`config.mk`:
```
export PLATFORM = ihp-sg13g2
export DESIGN_NAME = dda_cmd_sequencer
export DESIGN_NICKNAME = d
export VERILOG_FILES = /design/src/rtl/dda_cmd_sequencer.sv
export SDC_FILE = /design/constraint.sdc
export NUM_CORES = 1
export LEC_CHECK = 0
export ABC_AREA = 1
export BUFFER_PORTS_ARGS = -buffer_cell sg13g2_buf_2
export CAP_MARGIN = 10
export CORE_MARGIN = 20
export CORE_UTILIZATION = 30
export CTS_CLUSTER_SIZE = 5
export DETAILED_ROUTE_END_ITERATION = 16
export SYNTH_ARGS = -nofsm -noshare
export SYNTH_HDL_FRONTEND = slang
export SYNTH_SLANG_ARGS = --single-unit
```
`constraint.sdc`:
```
create_clock -name clk -period 2.22 [get_ports clk]
set_input_delay 0.444 -clock clk [delete_from_list [all_inputs] [get_ports clk]]
set_output_delay 0.444 -clock clk [all_outputs]
set_load 0.01 [all_outputs]
```
`src/rtl/dda_cmd_sequencer.sv`:
```
`default_nettype none
// ============================================================================
//  Module      : dda_cmd_sequencer
//  Description : Host command parser, DDA register file, run control and
//                v1/v2 reply serialiser sitting between a byte UART and a DDA.
//  Revision    : 1.0  initial release
// ============================================================================
module dda_cmd_sequencer #(
    parameter int N         = 16,
    parameter int REG_BYTES = 10,
    parameter int TIMEOUT   = 65535
) (
    input  logic         clk,
    input  logic         rst,
    input  logic         rx_valid,
    input  logic [7:0]   rx_byte,
    input  logic         tx_busy,
    output logic         tx_start,
    output logic [7:0]   tx_byte,
    output logic         dda_load,
    output logic         dda_en,
    input  logic [N-1:0] v1,
    input  logic [N-1:0] v2,
    output logic [N-1:0] ic1,
    output logic [N-1:0] ic2,
    output logic [N-1:0] vK_M,
    output logic [N-1:0] vD_M,
    output logic [N-1:0] dt,
    output logic         busy
);

    localparam int IDX_W = $clog2(REG_BYTES);

    typedef enum logic [2:0] {
        IDLE     = 3'd0,
        RX_ARGS  = 3'd1,
        LOAD     = 3'd2,
        RUN      = 3'd3,
        TX_ISSUE = 3'd4,
        TX_WAIT  = 3'd5
    } state_t;

    state_t             state_q, state_d;
    logic [7:0]         regs_q [REG_BYTES];
    logic [7:0]         regs_d [REG_BYTES];
    logic               is_load_q, is_load_d;
    logic [IDX_W-1:0]   idx_q, idx_d;
    logic [15:0]        cnt_q, cnt_d;
    logic [15:0]        to_q, to_d;
    logic [31:0]        reply_q, reply_d;
    logic [2:0]         left_q, left_d;
    logic               seen_q, seen_d;
    logic               wcnt_q, wcnt_d;

    always_ff @(posedge clk) begin
        if (rst) begin
            state_q   <= IDLE;
            regs_q    <= '{default: 8'h00};
            is_load_q <= 1'b0;
            idx_q     <= '0;
            cnt_q     <= 16'd0;
            to_q      <= 16'd0;
            reply_q   <= 32'd0;
            left_q    <= 3'd0;
            seen_q    <= 1'b0;
            wcnt_q    <= 1'b0;
        end else begin
            state_q   <= state_d;
            regs_q    <= regs_d;
            is_load_q <= is_load_d;
            idx_q     <= idx_d;
            cnt_q     <= cnt_d;
            to_q      <= to_d;
            reply_q   <= reply_d;
            left_q    <= left_d;
            seen_q    <= seen_d;
            wcnt_q    <= wcnt_d;
        end
    end

    always_comb begin
        state_d   = state_q;
        regs_d    = regs_q;
        is_load_d = is_load_q;
        idx_d     = idx_q;
        cnt_d     = cnt_q;
        to_d      = to_q;
        reply_d   = reply_q;
        left_d    = left_q;
        seen_d    = seen_q;
        wcnt_d    = wcnt_q;
        dda_load  = 1'b0;
        dda_en    = 1'b0;
        tx_start  = 1'b0;

        case (state_q)
            IDLE: begin
                if (rx_valid) begin
                    idx_d = '0;
                    to_d  = 16'd0;
                    case (rx_byte)
                        8'h01: begin
                            is_load_d = 1'b1;
                            state_d   = RX_ARGS;
                        end
                        8'h02: begin
                            is_load_d = 1'b0;
                            cnt_d     = 16'd0;
                            state_d   = RX_ARGS;
                        end
                        default: begin
                            reply_d = {8'hEE, 24'h000000};
                            left_d  = 3'd1;
                            state_d = TX_ISSUE;
                        end
                    endcase
                end
            end
            RX_ARGS: begin
                // The abort takes priority over a byte landing in the same cycle.
                if (to_q == 16'(TIMEOUT)) begin
                    state_d = IDLE;
                end else if (rx_valid) begin
                    to_d  = 16'd0;
                    idx_d = idx_q + 1'b1;
                    if (is_load_q) begin
                        regs_d[idx_q] = rx_byte;
                        if (idx_q == IDX_W'(REG_BYTES - 1)) begin
                            state_d = LOAD;
                        end
                    end else if (idx_q == '0) begin
                        cnt_d = {rx_byte, cnt_q[7:0]};
                    end else begin
                        cnt_d = {cnt_q[15:8], rx_byte};
                        if ({cnt_q[15:8], rx_byte} == 16'd0) begin
                            reply_d = {v1, v2};
                            left_d  = 3'd4;
                            state_d = TX_ISSUE;
                        end else begin
                            state_d = RUN;
                        end
                    end
                end else begin
                    to_d = to_q + 16'd1;
                end
            end
            LOAD: begin
                dda_load = 1'b1;
                reply_d  = {8'h01, 24'h000000};
                left_d   = 3'd1;
                state_d  = TX_ISSUE;
            end
            RUN: begin
                if (cnt_q != 16'd0) begin
                    dda_en = 1'b1;
                    cnt_d  = cnt_q - 16'd1;
                end else begin
                    reply_d = {v1, v2};
                    left_d  = 3'd4;
                    state_d = TX_ISSUE;
                end
            end
            TX_ISSUE: begin
                if (!tx_busy) begin
                    tx_start = 1'b1;
                    seen_d   = 1'b0;
                    wcnt_d   = 1'b0;
                    state_d  = TX_WAIT;
                end
            end
            TX_WAIT: begin
                // A UART that never raises busy within two cycles is taken as done.
                if ((seen_q && !tx_busy) || (!seen_q && !tx_busy && wcnt_q)) begin
                    reply_d = {reply_q[23:0], 8'h00};
                    left_d  = left_q - 3'd1;
                    state_d = (left_q == 3'd1) ? IDLE : TX_ISSUE;
                end else if (!seen_q) begin
                    if (tx_busy) begin
                        seen_d = 1'b1;
                    end else begin
                        wcnt_d = 1'b1;
                    end
                end
            end
            default: begin
                state_d = IDLE;
            end
        endcase
    end

    assign tx_byte = reply_q[31:24];
    assign busy    = (state_q != IDLE);
    assign ic1     = {regs_q[0], regs_q[1]};
    assign ic2     = {regs_q[2], regs_q[3]};
    assign vK_M    = {regs_q[4], regs_q[5]};
    assign vD_M    = {regs_q[6], regs_q[7]};
    assign dt      = {regs_q[8], regs_q[9]};

endmodule
`default_nettype wire
```
## Word-level counts from Yosys, hierarchy flattened

Cells that the tools add are included.

| cells by class | value |
|---|---|
| add/sub/neg operators | 4 |
| multipliers | 0 |
| divide/modulo/power cells | 0 |
| order comparisons | 2 |
| equal/unequal tests | 29 |
| shift operators | 0 |
| muxes and demuxes | 66 |
| bitwise gates (word level) | 2 |
| reductions and logical operators | 28 |

Operators with widths:

| kind | number |
|---|---|
| $mux W32 | 9 |
| $mux W16 | 10 |
| $pmux W32 S5 | 1 |
| $bwmux W80 | 1 |
| $mux W3 | 20 |
| $pmux W16 S3 | 1 |
| $demux W8 S4 | 1 |
| $pmux W16 S2 | 1 |
| $ne A2 B2 Y1 const B | 15 |
| $pmux W3 S6 | 1 |
| $add A16 B1 Y16 const B | 1 |
| $eq A16 B16 Y1 const B | 1 |
| $logic_not A16 Y1 | 1 |
| $reduce_and A8 Y1 | 2 |
| $reduce_bool A16 Y1 | 1 |
| $sub A16 B1 Y16 const B | 1 |
| $pmux W3 S5 | 1 |
| $mux W1 | 12 |
| $mux W4 | 3 |
| $reduce_and A10 Y1 | 1 |
| $reduce_and A3 Y1 | 3 |
| $eq A8 B1 Y1 const B | 1 |
| $eq A8 B2 Y1 const B | 1 |
| $mux W8 | 1 |
| other kinds (27) | 41 |

| storage, ports and cells | value |
|---|---|
| flip-flop bits (word level) | 157 |
| bits in latches | 0 |
| bits in writable memories | 0 |
| memory bits (read-only) | 0 |
| input bits | 44 |
| output and inout port bits | 92 |
| word-level logic and storage cells | 151 |
| memories kept | 0 |

## Depth between registers and ports, before layout

Gate-level depths: netlist of the first run.

| logic depth | value |
|---|---|
| depth in word-level cells | 7 |
| mapped depth | 17 |
| mapped depth without buffers | 15 |

## Least setup slack after synthesis of the first run

OpenSTA, ideal clock, no wires.

| timing | value |
|---|---|
| path kind | register -> register |
| start point | register cnt_q[0] |
| end point | register reply_q[24] |
| setup time | 123 ps |
| arrival time | 1650 ps |
| data required time | 2097 ps |
| setup slack | 446 ps |
| stages on the path, launching flop included | 18 |
| buffers on the path | 2 |
| clock period less this slack | 1774 ps |
| cell sequence | dfrbpq_1 -> nor3_2 -> nand3_1 -> nor3_2 -> nand2_2 -> nor3_2 -> inv_2 -> nor2_2 -> nand2_1 -> nand2_1 -> inv_1 -> nor3_2 -> nand2_2 -> buf_16 -> buf_16 -> nor2_2 -> a21oi_2 -> nor2_2 |

| between the ends | value |
|---|---|
| cells in the longest elaborated chain, start to end | 3 |

Ends and longest elaborated chain:

| item | RTL line | source |
|---|---|---|
| start, declared | 48 | `logic [15:0] cnt_q, cnt_d;` |
| start signal, assigned | 72 | `cnt_q <= cnt_d;` |
| $reduce_bool A16 Y1 | 154 | `if (cnt_q != 16'd0) begin` |
| $ne A2 B2 Y1 (no source line) | - |  |
| $reduce_and A10 Y1 (no source line) | - |  |
| end signal, assigned | 74 | `reply_q <= reply_d;` |
| end, declared | 50 | `logic [31:0] reply_q, reply_d;` |

No other way between the ends.
A chain may end at the register's enable or synchronous reset.

## Worst setup path after layout of the first run

| timing | value |
|---|---|
| start point | register cnt_q[1] |
| end point | output dda_en |

| between the ends | value |
|---|---|
| cells in the longest elaborated chain, start to end | 3 |

Ends and longest elaborated chain:

| item | RTL line | source |
|---|---|---|
| $reduce_bool A16 Y1 | 154 |  |
| $mux W1 | 154 |  |
| $mux W1 | 96 | `case (state_q)` |
| end, declared | 21 | `output logic dda_en,` |

No other way between the ends.

==> flow_metrics.env, run 1 <==
export IMPL_slowest_delay_ps=210
export IMPL_viasPerCell=5.358
export IMPL_critPathBufInv=3
export IMPL_htree_levels=5
export IMPL_overflow=0
export IMPL_ir_worst_vdd_mv=11.07
export IMPL_cap_viol_max_count=0
export IMPL_power_per_cell_area_nw_per_um2=507.4
export IMPL_layout_commonest_cell="nor2_1"
export IMPL_syn_instance_count=985
export IMPL_place_hpwl_mm=24.58
export IMPL_layout_nets=1392
export IMPL_cts_hold_buf=0
export IMPL_area_delta_synth_final_pct=24.46
export IMPL_rsz0062_at_grt="true"
export IMPL_p_leak_nw=2043
export IMPL_n_antenna_cell=0
export IMPL_numClockSinks=157
export IMPL_setup_tns_final_ps=0
export IMPL_crit_top_cell="nor3_2"
export IMPL_end_kind="primary output"
export IMPL_drive_gt1_share_pct=24.02
export IMPL_numCtsBuffers=49
export IMPL_first_pass_iters=5
export IMPL_coreArea_sq_um=50310
export IMPL_drv_fanout=1
export IMPL_port_buffers=135
export IMPL_worstPathCellList="nor3_2 > nand3_1 > nor3_2 > nand2_2 > nor3_2 > inv_2 > nor2_2 > nand2_1 > nand2_1 > inv_1 > buf_2"
export IMPL_min_delay_path_class="in2reg"
export IMPL_post_route_period_util_pct=94.62
export IMPL_fin_skew_ps=17.97
export IMPL_finalPower_mw=9.671
export IMPL_ant_nets=0
export IMPL_clock_latency_ps=380
export IMPL_worst_ep_required_time_ps=1780
export IMPL_grt_pass1_vias=7502
export IMPL_tap_cells=0
export IMPL_ys_seq_area_share_pct=50.23
export IMPL_drcViolationCount=0
export IMPL_path_clk_slew_ps=30
export IMPL_clock_fmax_mhz=476.1
export IMPL_cts_root_buf="buf_8"
export IMPL_final_cell_mix="nor2_1, dfrbpq_1, tiehi, buf_2, inv_1"
export IMPL_synth_cell_types=32
export IMPL_antenna_found_initial=0
export IMPL_wl_per_cell_um=23.81
export IMPL_setup_violations=0
export IMPL_dieHeight_um=265.9
export IMPL_cpMaxStageDelayCell="dfrbpq_1"
export IMPL_cts_tree="built"
export IMPL_drt_iter0_markers=258
export IMPL_wl_metal2_mm=16.43
export IMPL_fillCellCount=3219
export IMPL_grt_max_degree=17
export IMPL_finalHoldViolations=0
export IMPL_crit_type="reg2out"
export IMPL_critPathTopFamily="simple AND/OR/NAND/NOR gates"
export IMPL_syn_area_per_cell_sq_um=15.55
export IMPL_crit_fanout=4
export IMPL_dr_wl_metal3_mm=15.23
export IMPL_ys_ff_latch=157
export IMPL_grt_pass1_wl_mm=49.36
export IMPL_vias=7228
export IMPL_status="complete, but fails checks"
export IMPL_wl_metal4_um=428
export IMPL_io_pins=136
export IMPL_violations="fanout limit"
export IMPL_crit_path_start_kind="register"
export IMPL_syn_area_sq_um=15310
export IMPL_slew_viol_final=0
export IMPL_die_w_um=265.9
export IMPL_tightestPinTransition_ps=406.9
export IMPL_fin_crit_ps=2101
export IMPL_yosysWarnings=1
export IMPL_top_layer="Metal5"
export IMPL_finalWirelength_mm=32.12
export IMPL_arrival_ps=1660
export IMPL_slew_headroom_pct=83.77
export IMPL_rows=59
export IMPL_start_util_pct=30.44
export IMPL_grt_use_total_pct=5.949
export IMPL_place_congestion=0.5318
export IMPL_clock_path_buffers=3
export IMPL_die_area_sq_um=70720
metrics by stage:
step	hold WS (ps)	worst slack [ps]	util, %	cell area [sq um]	cells
6_report	272.5	119.5	37.88	19060	1349
5_1_grt	226.1	-14.16	37.88	19060	1349
4_1_cts	241.9	87.10	37.82	19030	1345
3_5_place_dp	274.6	186.9	34.80	17510	1293
3_3_place_gp	271.4	199.6	34.80	17510	1293
2_1_floorplan	261.5	446.3	-	16450	1141
synthesized netlist by cell type:
library cell	count	share of area [%]
buf_4	10	0.95
buf_2	3	0.18
nor2_1	188	8.9
nor2b_2	1	0.083
nand2_1	79	3.7
a21oi_1	58	3.4
a21oi_2	27	2.6
nand4_1	20	1.4
and2_1	9	0.53
xnor2_1	8	0.76
buf_8	3	0.46
nand3_1	16	0.95
nand2b_1	11	0.65
nand3b_1	1	0.083
nor3_2	15	1.6
inv_1	77	2.7
buf_1	47	2.2
inv_4	1	0.071
dfrbpq_1	157	50
a21o_1	1	0.083
nand2_2	13	0.92
buf_16	7	2.1
tiehi	1	0.047
inv_2	9	0.43
o21ai_1	35	2.1
a22oi_1	40	2.8
nor2_2	61	4.3
nand2b_2	1	0.095
nor2b_1	10	0.59
a221oi_1	8	0.76
nor3_1	64	3.8
xor2_1	4	0.38
power breakdown:
part	switching, mW	total, mW	internal (mW)
combinational	1.32	2.20	0.877
sequential	0.138	4.34	4.20
clock	0.992	3.13	2.14
cell families after synthesis:
family	Yosys count	synth area share [%]
other	1	0.04740
and+or+nand+nor	489	27.72
buffers and inverters	157	9.124
DFF	157	50.23
AOI/OAI and AO/OA	169	11.74
xor gates and xnor gates	12	1.138
layout make-up:
| cell class | instances | area (sq um) | share of cell area, % |
|---|---|---|---|
| Tie cell | 157 | 1139 | 5.979 |
| Sequential cell | 157 | 7691 | 40.36 |
| Timing Repair Buffer | 226 | 1994 | 10.46 |
| Multi-Input combinational cell | 670 | 6218 | 32.63 |
| Clock inverter | 3 | 16.33 | 0.08568 |
| Clock buffer | 49 | 1504 | 7.892 |
| Inverter | 87 | 495.3 | 2.599 |
timing repair:
item / in CTS / in global routing
endpoints found under the setup margin: 0 / 6
gates resized for setup: 0 / 1
setup buffers: 0 / 4
sequential cells by signal (all words and copies together), names as in the netlist:
| signal | count |
|---|---|
| wcnt_q | 1 |
| reply_q | 32 |
| dt | 16 |
| cnt_q | 16 |
| idx_q | 4 |
| to_q | 16 |
| left_q | 3 |
| ic2 | 16 |
| seen_q | 1 |
| state_q | 3 |
| vD_M | 16 |
| ic1 | 16 |
| is_load_q | 1 |
| vK_M | 16 |
layer usage:
metal	track usage [%]	vias up
Metal1	-	3917
Metal2	14.10	3221
Metal3	10.07	88
Metal4	0	2
Metal5	0	-
path summary, 6_finish.rpt:
check                                to             startpoint  depth (start not counted)  slack (ps)
setup / recovery                 dda_en  cnt_q[1]$_SDFFE_PP0P_                         11         120
hold / removal     ic2[14]$_SDFFE_PP0P_                    rst                          2         270
setup reg to reg   vK_M[0]$_SDFFE_PP0P_   to_q[0]$_SDFFE_PP0P_                         13         160
hold reg to reg   to_q[13]$_SDFFE_PP0P_  to_q[13]$_SDFFE_PP0P_                          2         280
Power figures use the tool's default switching activity.
==> run 2, diff against run 1 <==
==> constraint.sdc (replaced) <==
create_clock -name clk -period 1.9 [get_ports clk]
set_input_delay 0.38 -clock clk [delete_from_list [all_inputs] [get_ports clk]]
set_output_delay 0.38 -clock clk [all_outputs]
set_load 0.01 [all_outputs]
==> run 2 against run 1 <==
  * The flow finishes with violations (fanout limit, setup timing)
  * Hold slack got worse by 43 ps
  * Die area did not move
  * Sequential share of layout area down 2.7 points
  * Critical endpoint unchanged
  * Design area increased by 7.2%
  * Register-to-register slack got worse by 270 ps
  * Global-route usage up 0.23 points
  * First-iteration DRC count grew 14%
  * Critical path depth up 2
  * Sequential power grew 17%
  * Worst setup slack worse by 250 ps
  * Critical path type unchanged
==> flow_metrics.env, run 2 (synthesis results as in run 1) <==
export IMPL_largest_reg_flops=32
export IMPL_die_w_um=265.9
export IMPL_ant_nets=0
export IMPL_top_register="reply_q"
export IMPL_drt_iter0_markers=295
export IMPL_grt_max_degree=17
export IMPL_coreArea_sq_um=50310
export IMPL_dieHeight_um=265.9
export IMPL_clock_latency_ps=380
export IMPL_violations="fanout limit, setup timing"
export IMPL_clock_path_buffers=3
export IMPL_cp_endpoint="dda_en"
export IMPL_r2r_slack_ps=-110
export IMPL_status="complete, but fails checks"
export IMPL_finalHoldViolations=0
export IMPL_dpl_worst_slack_ps=44.85
export IMPL_io_pins=136
export IMPL_drive_gt1_share_pct=28.54
export IMPL_reg2reg_depth=20
export IMPL_path_clk_slew_ps=30
export IMPL_numClockSinks=157
export IMPL_finalWirelength_mm=34.20
export IMPL_htree_levels=5
export IMPL_cpMaxStageDelayCell="dfrbpq_2"
export IMPL_grt_pass1_vias=7760
export IMPL_slew_viol_final=0
export IMPL_place_congestion=0.5268
export IMPL_layout_nets=1497
export IMPL_tightestPinTransition_ps=411.4
export IMPL_grt_use_total_pct=6.181
export IMPL_antenna_found_initial=0
export IMPL_reg2reg_from="cnt_q[2]$_SDFFE_PP0P_"
export IMPL_drv_fanout=1
export IMPL_p_leak_nw=1982
export IMPL_fillCellCount=3154
export IMPL_arrival_ps=1650
export IMPL_n_antenna_cell=0
export IMPL_area_delta_synth_final_pct=33.37
export IMPL_port_buffers=135
export IMPL_place_inst=1318
export IMPL_numCtsBuffers=49
export IMPL_multi_input_area_sq_um=6432
export IMPL_worstPathCellList="nor3_2 > nand3_1 > nor3_2 > nand2_2 > nor3_2 > inv_2 > nor2_2 > nand2_2 > buf_2 > nand2_2 > inv_4 > buf_8 > buf_8"
export IMPL_overflow=0
export IMPL_start_util_pct=30.44
export IMPL_tap_cells=0
export IMPL_post_route_period_util_pct=106.9
export IMPL_rsz0062_at_grt="true"
export IMPL_fin_crit_ps=2031
export IMPL_first_pass_iters=5
export IMPL_place_hpwl_mm=25.02
export IMPL_slew_headroom_pct=83.59
export IMPL_die_area_sq_um=70720
export IMPL_cap_viol_max_count=0
export IMPL_viasPerCell=5.236
export IMPL_vias=7613
export IMPL_rows=59
export IMPL_critPathBufInv=5
export IMPL_ir_worst_vdd_mv=11.45
export IMPL_critPathTopFamily="simple AND/OR/NAND/NOR gates"
export IMPL_power_per_cell_area_nw_per_um2=599.8
export IMPL_setup_violations=35
export IMPL_cp_num_cells=13
export IMPL_slowest_delay_ps=190
export IMPL_min_delay_path_class="in2reg"
export IMPL_reg2reg_to="cnt_q[13]$_SDFFE_PP0P_"
export IMPL_wl_per_cell_um=23.52
export IMPL_cts_root_buf="buf_8"
export IMPL_fin_skew_ps=24.32
export IMPL_crit_fanout=2
export IMPL_fin_cells=1454
export IMPL_drcViolationCount=0
export IMPL_final_cell_mix="nor2_1, tiehi, buf_2, dfrbpq_1, buf_1"
export IMPL_crit_path_start_kind="register"
export IMPL_clock_fmax_mhz=492.4
export IMPL_critPathLaunch="cnt_q[2]$_SDFFE_PP0P_"
export IMPL_end_kind="primary output"
export IMPL_cts_tree="built"
export IMPL_crit_type="reg2out"
export IMPL_fin_ws_ps=-131.1
export IMPL_layout_commonest_cell="nor2_1"
export IMPL_grt_pass1_wl_mm=51.26
export IMPL_regArea_sq_um=7699
export IMPL_worst_ep_required_time_ps=1520
[run 2: changes by cell type in the layout (fill, tap and decap cells not counted), sizes merged]
cell | previous run | this run
buf | 275 | 380
[run 2: area by class of cell]
class	count	share of cell area [%]
inverters	87	2.541
flip-flops and latches	157	37.70
multi-input cells	670	31.49
repair buffers	331	15.25
clock buffers	49	7.365
clock inverters	3	0.07996
tie cells	157	5.579
[run 2: where the power goes]
group	switching, mW	internal [mW]
combinational	1.88	1.65
sequential	0.154	4.91
clock	1.15	2.50
total	3.18	9.06
[run 2: repair_timing]
| action | in CTS | in global routing |
|---|---|---|
| setup endpoints to repair | 1 | 134 |
| gates resized for setup | 9 | 86 |
| pin swaps | 8 | 42 |
| hold buffers | 0 | 0 |
| setup buffers | 31 | 63 |
[run 2: worst min path at each step]
| stage | from | endpoint | slack, ps | depth (start not counted) |
|---|---|---|---|---|
| after global placement | vD_M[7]$_SDFFE_PP0P_ | vD_M[7]$_SDFFE_PP0P_ | 270 | 2 |
| after detailed placement | dt[8]$_SDFFE_PP0P_ | dt[8]$_SDFFE_PP0P_ | 280 | 2 |
| after CTS | rst | vK_M[2]$_SDFFE_PP0P_ | 200 | 2 |
| after floorplan | to_q[13]$_SDFFE_PP0P_ | to_q[13]$_SDFFE_PP0P_ | 260 | 2 |
| final | rst | vK_M[2]$_SDFFE_PP0P_ | 230 | 2 |
| after global routing | rst | vK_M[6]$_SDFFE_PP0P_ | 190 | 2 |
[run 2: routing by layer]
layer / wire length [um] / share of wire [%] / vias to the layer above / track usage, %
Metal1: - / - / 4132 / -
Metal3: 15650 / 46 / 133 / 10.33
Metal5: 0 / 0 / - / 0
Metal4: 969 / 2.8 / 0 / 0.3198
Metal2: 17580 / 51 / 3348 / 14.51
[run 2: per-stage QoR]
step	util [%]	cell area (sq um)	setup TNS (ps)	total power, mW	hold WS (ps)
6_report	40.59	20420	-926.7	12.25	229.6
5_1_grt	40.59	20420	-10160	12.84	189.0
4_1_cts	38.86	19550	-105.7	11.72	197.5
3_5_place_dp	35.31	17760	0	7.702	279.6
3_3_place_gp	35.31	17760	0	7.649	275.0
2_1_floorplan	-	16450	0	7.353	261.5
==> run 3, diff against run 2 <==
--- a/config.mk
+++ b/config.mk
@@ -8,6 +8,7 @@
 export ABC_AREA = 1
 export BUFFER_PORTS_ARGS = -buffer_cell sg13g2_buf_2
 export CAP_MARGIN = 10
+export CORE_ASPECT_RATIO = 0.75
 export CORE_MARGIN = 20
 export CORE_UTILIZATION = 30
 export CTS_CLUSTER_SIZE = 5
==> run 3 against run 2 <==
  * The flow still finishes with violations (fanout limit, setup timing)
  * Design area increased by 4.1%
  * Global-route usage increased by 0.17 points
  * Die area increased by 0.27%
  * Power increased by 2.0%
  * Maximum frequency increased by 6.2%
  * Sequential share of layout area decreased by 1.5 points
  * Register-to-register slack improved by 98 ps
  * Via count increased by 1.8%
  * Clock skew decreased by 17 ps
  * Sequential power about the same
  * Largest cell class unchanged
  * Highest routed layer unchanged
==> flow_metrics.env, run 3 (synthesis results as in run 1) <==
export IMPL_grt_use_total_pct=6.346
export IMPL_die_area_sq_um=70910
export IMPL_grt_max_degree=17
export IMPL_wl_metal4_um=722
export IMPL_min_from="rst"
export IMPL_largest_reg_flops=32
export IMPL_worst_ep_required_time_ps=2140
export IMPL_arrival_ps=2150
export IMPL_placed_area_sq_um=17870
export IMPL_numClockSinks=157
export IMPL_clock_fmax_mhz=522.9
export IMPL_drv_fanout=1
export IMPL_setup_violations=9
export IMPL_utilization_pct=42.33
export IMPL_finalWirelength_mm=35.43
export IMPL_dpl_worst_slack_ps=53.69
export IMPL_clock_latency_ps=370
export IMPL_p_leak_nw=1934
export IMPL_path_clk_slew_ps=30
export IMPL_rsz0062_at_grt="true"
export IMPL_design_area_sq_um=21270
export IMPL_whs_ps=209.7
export IMPL_critPathLaunch="to_q[0]$_SDFFE_PP0P_"
export IMPL_layout_nets=1505
export IMPL_vias=7752
export IMPL_start_util_pct=30.48
export IMPL_grt_pass1_vias=7818
export IMPL_fin_crit_ps=1912
export IMPL_ant_nets=0
export IMPL_cts_tree="built"
export IMPL_top_register="reply_q"
export IMPL_fin_ws_ps=-12.27
export IMPL_cap_viol_max_count=0
export IMPL_r2r_slack_ps=-10
export IMPL_first_pass_iters=4
export IMPL_area_delta_synth_final_pct=38.90
export IMPL_tightestPinTransition_ps=360.4
export IMPL_dieHeight_um=235.7
export IMPL_clock_path_buffers=3
export IMPL_post_route_period_util_pct=100.6
export IMPL_viasPerCell=5.302
export IMPL_tap_cells=0
export IMPL_fillCellCount=3117
export IMPL_wl_per_cell_um=24.23
export IMPL_crit_fanout=6
export IMPL_multi_input_area_sq_um=7013
export IMPL_finalPower_mw=12.49
export IMPL_cts_root_buf="buf_8"
export IMPL_violations="fanout limit, setup timing"
export IMPL_die_w_um=300.9
export IMPL_place_congestion=0.4993
export IMPL_grt_pass1_wl_mm=52.61
export IMPL_reg2reg_from="to_q[0]$_SDFFE_PP0P_"
export IMPL_final_cell_mix="buf_2, nor2_2, tiehi, dfrbpq_1, buf_1"
export IMPL_reg2reg_to="to_q[0]$_SDFFE_PP0P_"
export IMPL_fin_skew_ps=7.629
export IMPL_n_antenna_cell=0
export IMPL_regArea_sq_um=7700
export IMPL_min_delay_path_class="in2reg"
export IMPL_slew_viol_final=0
export IMPL_layout_commonest_cell="buf_2"
export IMPL_numCtsBuffers=49
export IMPL_wl_metal2_mm=19.30
export IMPL_dr_wl_metal3_mm=15.41
export IMPL_drive_gt1_share_pct=37.69
export IMPL_drt_iter0_markers=334
export IMPL_power_per_cell_area_nw_per_um2=587.3
export IMPL_end_kind="register"
export IMPL_crit_type="reg2reg"
export IMPL_hold_end="vK_M[14]$_SDFFE_PP0P_"
export IMPL_min_path_cells=2
export IMPL_rows=51
export IMPL_crit_path_start_kind="register"
export IMPL_io_pins=136
export IMPL_status="complete, but fails checks"
export IMPL_htree_levels=5
export IMPL_overflow=0
export IMPL_drcViolationCount=0
export IMPL_place_hpwl_mm=25.79
export IMPL_finalHoldViolations=0
export IMPL_reg2reg_depth=14
export IMPL_port_buffers=135
export IMPL_antenna_found_initial=0
export IMPL_slew_headroom_pct=85.62
export IMPL_ir_worst_vdd_mv=17.34
export IMPL_coreArea_sq_um=50250
-- run 3: worst max-delay path by stage --
| stage | end | slack (ps) | cells past startpoint |
|---|---|---|---|
| floorplan | reply_q[24]$_SDFFE_PP0P_ | 130 | 17 |
| global placement | reply_q[9]$_SDFFE_PP0P_ | 100 | 15 |
| finish | to_q[0]$_SDFFE_PP0P_ | -10 | 14 |
| global route | to_q[13]$_SDFFE_PP0P_ | -200 | 14 |
| detailed placement | ic1[2]$_SDFFE_PP0P_ | 50 | 14 |
| CTS | cnt_q[15]$_SDFFE_PP0P_ | 3 | 22 |
-- run 3: metal layers --
metal / vias up / global-route usage, % / share of wire (%)
Metal5: - / 0 / 0
Metal4: 0 / 0.05492 / 2.0
Metal3: 136 / 10.71 / 43
Metal2: 3466 / 15.05 / 54
Metal1: 4150 / - / -
-- run 3: critical path, cell delays in order (launching register included) --
cell	delay, ps
dfrbpq_2	190
nand2_2	60
nor3_2	110
nand4_1	160
nor3_2	140
nand4_1	210
nor3_2	190
nand2_2	90
nor2b_2	80
buf_2	100
nand2_2	60
nand2_2	70
nand2_2	110
buf_1	110
nor3_2	100
-- run 3: where the power goes --
| part | internal (mW) | switching, mW |
|---|---|---|
| registers | 4.91 | 0.169 |
| clock network | 2.50 | 1.14 |
| logic | 1.84 | 1.93 |
-- run 3: through the flow --
stage	std cells	TNS, ps
finish	1462	-56.29
floorplan	1141	0
global route	1462	-17820
detailed placement	1321	0
CTS	1411	0
global placement	1321	0
-- run 3: repair_timing --
action	in CTS	in global routing
setup endpoints to repair	1	143
resized for setup	8	239
pin swaps	5	79
hold buffers	0	0
setup buffers	38	56
-- run 3: layout make-up --
| cell class | instances | area share (%) |
|---|---|---|
| tie cells | 157 | 5.357 |
| clock buffers | 49 | 7.072 |
| flip-flops and latches | 157 | 36.20 |
| inverters | 87 | 2.696 |
| multi-input cells | 670 | 32.97 |
| repair buffers | 339 | 15.63 |
| clock inverters | 3 | 0.07677 |
